==> config.mk <==
export PLATFORM = asap7
export DESIGN_NAME = acia_tx_arbiter
export DESIGN_NICKNAME = d
export VERILOG_FILES = /design/src/rtl/acia_pkg.sv /design/src/rtl/acia_tx_arbiter.sv
export SDC_FILE = /design/constraint.sdc
export NUM_CORES = 1
export LEC_CHECK = 0
export BUFFER_PORTS_ARGS = -buffer_cell BUFx4_ASAP7_75t_R
export CAP_MARGIN = 5
export CORE_MARGIN = 1
export CORE_UTILIZATION = 50
export CORNER = TC
export DETAILED_ROUTE_END_ITERATION = 12
export GPL_TIMING_DRIVEN = 1
export HOLD_SLACK_MARGIN = 12.0
export PLACE_DENSITY = 0.78
export SLEW_MARGIN = 25
export SYNTH_ARGS = -nofsm -noshare
export SYNTH_HDL_FRONTEND = slang
export SYNTH_SLANG_ARGS = --single-unit
==> constraint.sdc <==
# times in ps, capacitances in fF
create_clock -name clk -period 590 [get_ports clk]
set_input_delay 29.5 -clock clk [delete_from_list [all_inputs] [get_ports clk]]
set_output_delay 29.5 -clock clk [all_outputs]
set_load 2 [all_outputs]
==> src/rtl/acia_pkg.sv <==
// acia_pkg: shared types and defaults for the ACIA transmit arbiter
// state_t: IDLE / OWN0 / OWN1 arbiter states
// GNT_*: one-hot grant encodings; DEF_*: default MAX_BURST / IDLE_TIMEOUT values
package acia_pkg;
  typedef enum logic [1:0] {IDLE, OWN0, OWN1} state_t;
  localparam logic [1:0] GNT_NONE = 2'b00;
  localparam logic [1:0] GNT_S0 = 2'b01;
  localparam logic [1:0] GNT_S1 = 2'b10;
  localparam int DEF_MAX_BURST = 64;
  localparam int DEF_IDLE_TIMEOUT = 16;
endpackage

==> src/rtl/acia_tx_arbiter.sv <==
// acia_tx_arbiter: message-granular round-robin sharing of one UART write port between two byte sources
// clk, rst: clock and synchronous active-high reset
// s0_valid/s0_data/s0_last/s0_ready: CPU console byte stream
// s1_valid/s1_data/s1_last/s1_ready: debug monitor byte stream
// tx_full, wr_uart, w_data: UART transmit FIFO write port
// grant: one-hot current owner (00 = none); busy: a grant is active
import acia_pkg::*;

module acia_tx_arbiter #(
  parameter int MAX_BURST = DEF_MAX_BURST,
  parameter int IDLE_TIMEOUT = DEF_IDLE_TIMEOUT
) (
  input  logic       clk,
  input  logic       rst,
  input  logic       s0_valid,
  input  logic [7:0] s0_data,
  input  logic       s0_last,
  output logic       s0_ready,
  input  logic       s1_valid,
  input  logic [7:0] s1_data,
  input  logic       s1_last,
  output logic       s1_ready,
  input  logic       tx_full,
  output logic       wr_uart,
  output logic [7:0] w_data,
  output logic [1:0] grant,
  output logic       busy
);
  state_t state;
  logic prio;
  logic [7:0] bcnt;
  logic [15:0] icnt;
  logic own0, own1, ovalid, olast, rel;

  // Both valid: prio decides; otherwise the lone requester wins.
  function automatic state_t pick(input logic v0, input logic v1, input logic p);
    return (v0 && v1) ? (p ? OWN1 : OWN0) : v0 ? OWN0 : v1 ? OWN1 : IDLE;
  endfunction

  assign own0 = state == OWN0;
  assign own1 = state == OWN1;
  assign grant = own0 ? GNT_S0 : own1 ? GNT_S1 : GNT_NONE;
  assign busy = own0 || own1;
  assign s0_ready = own0 && !tx_full;
  assign s1_ready = own1 && !tx_full;
  assign ovalid = own0 ? s0_valid : own1 && s1_valid;
  assign olast = own0 ? s0_last : own1 && s1_last;
  assign wr_uart = (s0_valid && s0_ready) || (s1_valid && s1_ready);
  assign w_data = own0 ? s0_data : own1 ? s1_data : 8'h00;
  // Stalls on tx_full keep valid high, so they never feed the idle timeout.
  assign rel = busy && ((wr_uart && (olast || ({1'b0, bcnt} + 9'd1 == 9'(MAX_BURST))))
             || (IDLE_TIMEOUT != 0 && !ovalid && icnt == 16'(IDLE_TIMEOUT - 1)));

  always_ff @(posedge clk) begin
    if (rst) begin
      state <= IDLE;
      prio <= 1'b0;
      bcnt <= '0;
      icnt <= '0;
    end else if (!busy) begin
      state <= pick(s0_valid, s1_valid, prio);
    end else if (rel) begin
      prio <= own0;
      bcnt <= '0;
      icnt <= '0;
      state <= pick(s0_valid, s1_valid, own0);
    end else begin
      bcnt <= bcnt + 8'(wr_uart);
      icnt <= ovalid ? '0 : icnt + 16'd1;
    end
  end
endmodule

==> flow_metrics.env, run 1 <==
export IMPL_status="finished clean"
export IMPL_dr_first_iter_drc_count=18
export IMPL_irDropWorstVdd_v=0.00140
export IMPL_critical_path_top_delay_family="simple AND/OR/NAND/NOR gates"
export IMPL_dr_pass1_iters=3
export IMPL_clock_pin_slew_on_the_worst_setup_and_hold_paths_ps=46
export IMPL_synth_area_per_cell_um2=0.134
export IMPL_timing_critical_path_required_ps=631
export IMPL_fp_row_count=23
export IMPL_cellLeakagePower_nw=24.9
export IMPL_drc=0
export IMPL_die_y_um=8.49
export IMPL_critPathMaxFanout=9
export IMPL_hpwlAfterDp_um=321
export IMPL_layout_commonest_cell="BUFx4"
export IMPL_placed_cells=235
export IMPL_final_hold_violation_count=0
export IMPL_m3WireLength_um=189
export IMPL_final_period_minus_worst_setup_slack_ps=344
export IMPL_post_cts_resized_instances=0
export IMPL_worstSetupStartpointType="flip-flop"
export IMPL_fin_skew_ps=5.48
export IMPL_cellPowerDensity_mw_per_mm2=4260
export IMPL_syn_cell_area_um2=21.1
export IMPL_ctsRootBufferMaster="BUFx2"
export IMPL_grt_pass1_vias=1512
export IMPL_insertion_delay_ps=52
export IMPL_worst_pin_slew_ps=115
export IMPL_setup_slack_after_placement_ps=253
export IMPL_fin_crit_sh_pct=58.3
export IMPL_route_final_wire_length_um=401
export IMPL_crit_path_max_incr_delay_ps=82
export IMPL_share_of_layout_cells_above_drive_strength_1_pct=40.8
export IMPL_final_setup_viol_count=0
export IMPL_yosysSeqAreaShare_pct=37.3
export IMPL_die_width_um=8.49
export IMPL_syn_num_nets=180
export IMPL_post_synth_inst_count=157
export IMPL_cts_max_level=1
export IMPL_io_pin_count=37
export IMPL_design_final_nets=220
export IMPL_yosys_warnings=1
export IMPL_slew_headroom_pct=64.1
export IMPL_fillCellCount=213
export IMPL_cp_cell_sequence="XNOR2x2, OR2x6, OR3x1, OR4x1, XOR2x2, AND2x4"
export IMPL_worstSetupPathType="flip-flop to flip-flop"
export IMPL_vias_per_cell=6.27
export IMPL_cts_tree="done"
export IMPL_grt_overflow=0
export IMPL_route_m4_wl_um=39
export IMPL_design_power_total_uw=113
export IMPL_timing_hold_worst_class="input port to flip-flop"
export IMPL_register_bit_count_reported_by_yosys=27
export IMPL_cap_viol_max_count=0
export IMPL_floorplan_die_area_um2=72.1
export IMPL_setup_slack_ps=246
export IMPL_final_area_um2=26.4
export IMPL_dr_total_vias=1518
export IMPL_final_core_utilization_pct=66.3
export IMPL_max_freq_ghz=2.91
export IMPL_dpl_cell_area_um2=25.8
export IMPL_grt_setup_unrepaired="no"
export IMPL_final_instance_count_excl_fill=242
export IMPL_port_buffer_count=36
export IMPL_gr_usage_all_layers_pct=7.21
export IMPL_numCtsBuffers=3
export IMPL_grt_start_max_net_pins=17
export IMPL_detail_route_wl_per_cell_um=1.66
export IMPL_endpoint_kind="flip-flop"
export IMPL_tritoncts_num_sinks=27
export IMPL_globalplace_congestion=0.544
export IMPL_hold_worst_slack_ps=19.1
export IMPL_most_common_layout_cells="BUFx4 (36), DFFHQNx1 (27), AND3x1 (17)"
export IMPL_finalSetupTns_ps=0
export IMPL_areaGrowthSynthToFinish_pct=25.4
export IMPL_cp_num_buf_inv=0
export IMPL_postRouteAntennaNets=0
export IMPL_synth_top_cell_area_share_pct=37.3
export IMPL_grt_first_pass_wirelength_um=670
export IMPL_yosys_area_top_type="DFFHQNx1"
export IMPL_clockBufferDepth=2
export IMPL_floorplan_core_area_um2=39.9
export IMPL_synth_cell_types=29
export IMPL_arrival_ps=384
export IMPL_floorplan_initialDensity_pct=52.8
export IMPL_antennaDiodeCount=0
export IMPL_wirelength_m2_um=162
export IMPL_crit_slowest_cell="DFFHQNx1"
export IMPL_drv_slew=0
export IMPL_synthTopCellsByArea="DFFHQNx1 (37%), AND3x1 (7.1%), XOR2x2 (5.3%)"
-- flip-flops by register name (all words and copies together), names as in the netlist --
name,count
state,2
prio,1
bcnt,8
icnt,16
-- synthesized netlist by cell type (all sizes together) --
cell type  count
AND2          12
AND3          18
AND4           3
AND5           1
AO21           2
AO211          1
AO22           8
AO222          1
AO32           4
AOI21          2
AOI22          2
AOI221         1
BUF            4
DFFHQN        27
INV           12
MAJ            1
NAND2         11
NAND3          1
NOR2           2
OA21           2
OAI21          5
OR2            8
OR3           11
OR4            7
XNOR2          4
XOR2           7
-- kinds of logic (layout without fill, tap and decap cells) --
group | count (synthesis) | count (layout) | synth area share [%]
flops | 27 | 27 | 37.3
simple gates | 74 | 74 | 32.6
fa+ha+maj | 1 | 1 | 0.622
buf+inv | 16 | 55 | 3.87
compound gates | 28 | 28 | 17.2
xor+xnor | 11 | 11 | 8.37
-- cell type report --
class                           instances  area, µm²  area share [%]
Clock buffer                            4      0.423            1.60
Sequential cell                        27       7.87            29.8
Timing Repair Buffer                   39       3.89            14.7
Tap cell                               46       1.34            5.07
Multi-Input combinational cell        114       12.4            46.9
Inverter                               12      0.525            1.98
-- worst reg2reg max path, stage delays in order (launching register included) --
cell      delay [ps]
DFFHQNx1          82
XNOR2x2           58
OR2x6             37
OR3x1             42
OR4x1             54
XOR2x2            41
AND2x4            18
-- final timing paths --
path | start | to | slack, ps | depth (start not counted)
worst max-delay path | state[0] | icnt[9] | 246 | 6
worst max register to register | state[0] | icnt[9] | 246 | 6
worst min register to register | icnt[13] | icnt[13] | 58 | 1
worst min-delay path | s0_valid | state[0] | 19 | 4
-- report_power, final --
group,total [mW],switching [mW],internal (mW)
sequential,0.0574,0.00170,0.0557
combinational,0.0268,0.0121,0.0146
clock,0.0285,0.0161,0.0124
-- timing repair --
action	4_1_cts	5_1_grt
hold buffers	3	0
setup buffers	0	0
endpoints found under the setup margin	0	0
hold endpoints to repair	4	0
-- metal layers --
metal	global-route usage [%]	up-vias	part of all wire, %
M5	2.19	0	2.2
M6	0	0	0
M4	1.97	13	9.7
M2	15.8	798	40
M1	-	638	-
M3	15.0	69	47
M7	0	-	0
(Power assumes the default switching activity.)
==> run 2, diff against run 1 <==
==> constraint.sdc (replaced) <==
# times in ps, capacitances in fF
create_clock -name clk -period 330 [get_ports clk]
set_input_delay 16.5 -clock clk [delete_from_list [all_inputs] [get_ports clk]]
set_output_delay 16.5 -clock clk [all_outputs]
set_load 2 [all_outputs]
==> flow_metrics.env, run 2 (synthesized netlist as in run 1, its figures left out) <==
export IMPL_reg2reg_depth=6
export IMPL_dr_first_iter_drc_count=43
export IMPL_floorplan_die_area_um2=72.1
export IMPL_cellPowerDensity_mw_per_mm2=8100
export IMPL_post_cts_resized_instances=0
export IMPL_m3WireLength_um=190
export IMPL_globalplace_congestion=0.544
export IMPL_final_setup_viol_count=0
export IMPL_ctsRootBufferMaster="BUFx2"
export IMPL_cts_tree="done"
export IMPL_dpl_cell_area_um2=26.6
export IMPL_grt_pass1_vias=1593
export IMPL_cap_viol_max_count=0
export IMPL_final_period_minus_worst_setup_slack_ps=311
export IMPL_arrival_ps=352
export IMPL_cp_endpoint="bcnt[4]"
export IMPL_end_of_the_worst_register_to_register_path="bcnt[4]"
export IMPL_finalSetupTns_ps=0
export IMPL_final_instance_count_excl_fill=255
export IMPL_dr_total_vias=1610
export IMPL_hold_worst_slack_ps=21.8
export IMPL_route_final_wire_length_um=427
export IMPL_port_buffer_count=36
export IMPL_share_of_layout_cells_above_drive_strength_1_pct=44.5
export IMPL_final_hold_violation_count=0
export IMPL_postRouteAntennaNets=0
export IMPL_fp_row_count=23
export IMPL_wirelength_m2_um=181
export IMPL_dr_pass1_iters=2
export IMPL_die_width_um=8.49
export IMPL_worstSetupStartpointType="flip-flop"
export IMPL_final_area_um2=27.8
export IMPL_cellLeakagePower_nw=27.3
export IMPL_tritoncts_num_sinks=27
export IMPL_antennaDiodeCount=0
export IMPL_reg_top3="icnt (16), bcnt (8), state (2)"
export IMPL_placed_cells=244
export IMPL_detail_route_wl_per_cell_um=1.67
export IMPL_status="finished clean"
export IMPL_critical_path_startpoint="state[1]"
export IMPL_grt_overflow=0
export IMPL_fin_crit_sh_pct=94.4
export IMPL_setup_slack_ps=18.5
export IMPL_most_common_layout_cells="BUFx4 (36), DFFHQNx1 (27), AND3x1 (17)"
export IMPL_fin_skew_ps=6.78
export IMPL_setup_reg_to_reg_worst_slack_ps=19
export IMPL_grt_start_max_net_pins=17
export IMPL_layout_commonest_cell="BUFx4"
export IMPL_vias_per_cell=6.31
export IMPL_areaGrowthSynthToFinish_pct=31.7
export IMPL_slew_headroom_pct=81.9
export IMPL_holdBufCountCts=6
export IMPL_hpwlAfterDp_um=337
export IMPL_critPathMaxFanout=12
export IMPL_largest_register_ff_count=16
export IMPL_grt_first_pass_wirelength_um=705
export IMPL_floorplan_initialDensity_pct=52.8
export IMPL_registers_top_by_ff_count="icnt"
export IMPL_endpoint_kind="flip-flop"
export IMPL_floorplan_core_area_um2=39.9
export IMPL_drv_slew=0
export IMPL_reg2reg_from="state[1]"
export IMPL_topRoutingLayerUsed="M5"
export IMPL_die_y_um=8.49
export IMPL_route_m4_wl_um=41
export IMPL_cts_post_setup_buffers_inserted=0
export IMPL_drc=0
export IMPL_clock_pin_slew_on_the_worst_setup_and_hold_paths_ps=52
export IMPL_design_final_nets=233
export IMPL_timing_hold_worst_class="input port to flip-flop"
export IMPL_max_freq_ghz=3.21
export IMPL_gr_usage_all_layers_pct=7.64
export IMPL_timing_critical_path_required_ps=371
export IMPL_insertion_delay_ps=54
export IMPL_io_pin_count=37
export IMPL_irDropWorstVdd_v=0.00412
export IMPL_grt_setup_unrepaired="no"
export IMPL_cts_max_level=1
export IMPL_setup_slack_after_placement_ps=24.9
export IMPL_clockBufferDepth=2
export IMPL_numCtsBuffers=3
export IMPL_worstSetupPathType="flip-flop to flip-flop"
export IMPL_worst_pin_slew_ps=57.9
export IMPL_min_from="s0_valid"
==> run 2: critical path: stages, from the launching register on <==
cell and delay [ps]:
DFFHQNx1 76, INVx1 27, AND2x2 39, AO222x2 51, AOI22x1 33, OA21x2 42, AND3x1 29
==> run 2: worst min path at each step <==
stage	cells past startpoint	slack (ps)	end
3_5_place_dp	2	39	state[0]
6_report	5	22	state[0]
3_3_place_gp	2	38	state[0]
5_1_grt	5	21	state[0]
4_1_cts	4	12	bcnt[5]
2_1_floorplan	1	11	state[0]
==> run 2: per-stage QoR <==
stage	utilization [%]	power (mW)
2_1_floorplan	-	0.136
3_3_place_gp	66.6	0.157
3_5_place_dp	66.6	0.157
4_1_cts	69.4	0.225
5_1_grt	69.6	0.230
6_report	69.6	0.225
==> run 2: final cells by class <==
class	instances	area (µm²)
Timing Repair Buffer	52	4.97
Multi-Input combinational cell	114	12.4
Inverter	12	0.525
Clock buffer	4	0.656
Sequential cell	27	7.87
Fill cell	210	12.1
Tap cell	46	1.34
==> run 2: power by group <==
| group | internal [mW] | switching [mW] | total [mW] |
|---|---|---|---|
| Combinational | 0.0287 | 0.0231 | 0.0518 |
| Sequential | 0.0995 | 0.00264 | 0.102 |
| Clock | 0.0394 | 0.0314 | 0.0709 |
| Total | 0.168 | 0.0571 | 0.225 |
==> run 2: layer usage <==
layer,GRT usage [%],up-vias
M4,1.97,10
M5,2.44,0
M6,0,0
M1,-,664
M3,15.0,75
M2,17.8,861
M7,0,-
==> run 3, diff against run 2 <==
--- a/config.mk
+++ b/config.mk
@@ -6,14 +6,14 @@
 export NUM_CORES = 1
 export LEC_CHECK = 0
 export BUFFER_PORTS_ARGS = -buffer_cell BUFx4_ASAP7_75t_R
-export CAP_MARGIN = 5
 export CORE_MARGIN = 1
-export CORE_UTILIZATION = 50
+export CORE_UTILIZATION = 54
 export CORNER = TC
 export DETAILED_ROUTE_END_ITERATION = 12
 export GPL_TIMING_DRIVEN = 1
 export HOLD_SLACK_MARGIN = 12.0
-export PLACE_DENSITY = 0.78
+export MAX_ROUTING_LAYER = M5
+export PLACE_DENSITY = 0.83
 export SLEW_MARGIN = 25
 export SYNTH_ARGS = -nofsm -noshare
 export SYNTH_HDL_FRONTEND = slang
==> flow_metrics.env, run 3 (synthesized netlist as in run 1, its figures left out) <==
export IMPL_status="finished clean"
export IMPL_clock_pin_slew_on_the_worst_setup_and_hold_paths_ps=46
export IMPL_areaGrowthSynthToFinish_pct=29.9
export IMPL_setup_reg_to_reg_worst_slack_ps=19
export IMPL_cts_post_setup_buffers_inserted=0
export IMPL_sw_frac_of_total_pct=26.7
export IMPL_final_period_minus_worst_setup_slack_ps=311
export IMPL_fin_skew_ps=5.26
export IMPL_cts_tree="done"
export IMPL_power_switching_uw=54.8
export IMPL_grt_overflow=0
export IMPL_endpoint_kind="flip-flop"
export IMPL_hpwlAfterDp_um=325
export IMPL_tritoncts_num_sinks=27
export IMPL_antennaDiodeCount=0
export IMPL_placed_cells=242
export IMPL_arrival_ps=354
export IMPL_fp_row_count=22
export IMPL_setup_slack_after_placement_ps=25.8
export IMPL_grt_first_pass_wirelength_um=680
export IMPL_vias_per_cell=6.45
export IMPL_floorplan_initialDensity_pct=57.2
export IMPL_reg_top3="icnt (16), bcnt (8), state (2)"
export IMPL_route_m4_wl_um=45
export IMPL_finalSetupTns_ps=0
export IMPL_min_from="rst"
export IMPL_reg2reg_from="state[0]"
export IMPL_fin_crit_sh_pct=94.4
export IMPL_detail_route_wl_per_cell_um=1.60
export IMPL_largest_register_ff_count=16
export IMPL_wirelength_m2_um=165
export IMPL_worst_pin_slew_ps=58.0
export IMPL_end_point_of_the_worst_hold_path="bcnt[5]"
export IMPL_globalplace_congestion=0.641
export IMPL_registers_top_by_ff_count="icnt"
export IMPL_worstSetupPathType="flip-flop to flip-flop"
export IMPL_ctsRootBufferMaster="BUFx2"
export IMPL_dr_total_vias=1625
export IMPL_timing_critical_path_required_ps=372
export IMPL_postRouteAntennaNets=0
export IMPL_slew_headroom_pct=81.9
export IMPL_m3WireLength_um=185
export IMPL_final_instance_count_excl_fill=252
export IMPL_final_hold_violation_count=0
export IMPL_clockBufferDepth=2
export IMPL_cellPowerDensity_mw_per_mm2=7490
export IMPL_reg2reg_depth=6
export IMPL_design_power_total_uw=205
export IMPL_dr_first_iter_drc_count=47
export IMPL_most_common_layout_cells="BUFx4 (36), DFFHQNx1 (27), AND3x1 (17)"
export IMPL_power_report_internal_total_uw=150
export IMPL_critPathMaxFanout=7
export IMPL_clkPwrFrac_pct=25.0
export IMPL_die_width_um=8.25
export IMPL_worstSetupStartpointType="flip-flop"
export IMPL_grt_pass1_vias=1565
export IMPL_port_buffer_count=36
export IMPL_final_core_utilization_pct=74.3
export IMPL_insertion_delay_ps=52
export IMPL_share_comb_of_total_power_pct=25.0
export IMPL_share_of_layout_cells_above_drive_strength_1_pct=44.2
export IMPL_dr_pass1_iters=2
export IMPL_floorplan_die_area_um2=68.0
export IMPL_grt_setup_unrepaired="no"
export IMPL_layout_commonest_cell="BUFx4"
export IMPL_grt_start_max_net_pins=17
export IMPL_gr_usage_all_layers_pct=10.1
export IMPL_floorplan_core_area_um2=36.9
export IMPL_drc=0
export IMPL_cap_viol_max_count=0
export IMPL_numCtsBuffers=3
export IMPL_dpl_cell_area_um2=26.5
export IMPL_max_freq_ghz=3.21
export IMPL_drv_slew=0
export IMPL_die_y_um=8.25
export IMPL_sequentialPowerShare_pct=50.0
export IMPL_irDropWorstVdd_v=0.00296
export IMPL_route_final_wire_length_um=404
export IMPL_timing_hold_worst_class="input port to flip-flop"
export IMPL_cellLeakagePower_nw=26.8
export IMPL_setup_slack_ps=18.5
export IMPL_design_final_nets=232
export IMPL_hold_worst_slack_ps=12.3
export IMPL_cts_max_level=1
export IMPL_holdPathStages=4
export IMPL_end_of_the_worst_register_to_register_path="icnt[9]"
export IMPL_final_area_um2=27.4
export IMPL_final_setup_viol_count=0
export IMPL_io_pin_count=37
run 3: routing by layer:
| layer | GRT usage [%] | share of wire, % | up-vias |
|---|---|---|---|
| M7 | - | 0 | - |
| M6 | - | 0 | 0 |
| M5 | 2.45 | 2.2 | 0 |
| M4 | 2.15 | 11 | 11 |
| M3 | 15.3 | 46 | 100 |
| M2 | 17.7 | 41 | 852 |
| M1 | - | - | 662 |
run 3: worst max-delay path by stage:
stage | startpoint | endpoint | slack (ps) | cells after the start
2_1_floorplan | state[0] | icnt[9] | 10 | 6
3_3_place_gp | state[0] | icnt[9] | 30 | 6
3_5_place_dp | state[0] | icnt[9] | 26 | 6
4_1_cts | state[0] | icnt[9] | 19 | 6
5_1_grt | state[0] | icnt[9] | 13 | 6
6_report | state[0] | icnt[9] | 19 | 6
run 3: layout make-up:
type                       instances  area [µm²]
multi-input combinational        114        12.4
fill                             179        9.49
sequential                        27        7.87
timing repair buffer              51        4.90
tap                               44        1.28
inverter                          12       0.525
clock buffer                       4       0.423
run 3: power by group through the flow:
| stage | combinational [mW] | clock, mW | sequential [mW] |
|---|---|---|---|
| 4_1_cts | 0.0514 | 0.0519 | 0.103 |
| 2_1_floorplan | 0.0296 | 0 | 0.107 |
| 3_3_place_gp | 0.0493 | 0 | 0.107 |
| 3_5_place_dp | 0.0498 | 0 | 0.107 |
| 5_1_grt | 0.0531 | 0.0538 | 0.103 |
| 6_report | 0.0512 | 0.0514 | 0.103 |
run 3: critical path, cell delays in order (launching register included):
cell      delay (ps)
DFFHQNx1          82
XNOR2x2           46
OR2x6             30
OR3x1             34
OR4x1             51
XOR2x2            41
AND2x4            18
run 3: repair_timing:
item / CTS / global route
hold endpoints to repair: 5 / 0
hold buffers: 6 / 0
gates resized for setup: 0 / 0
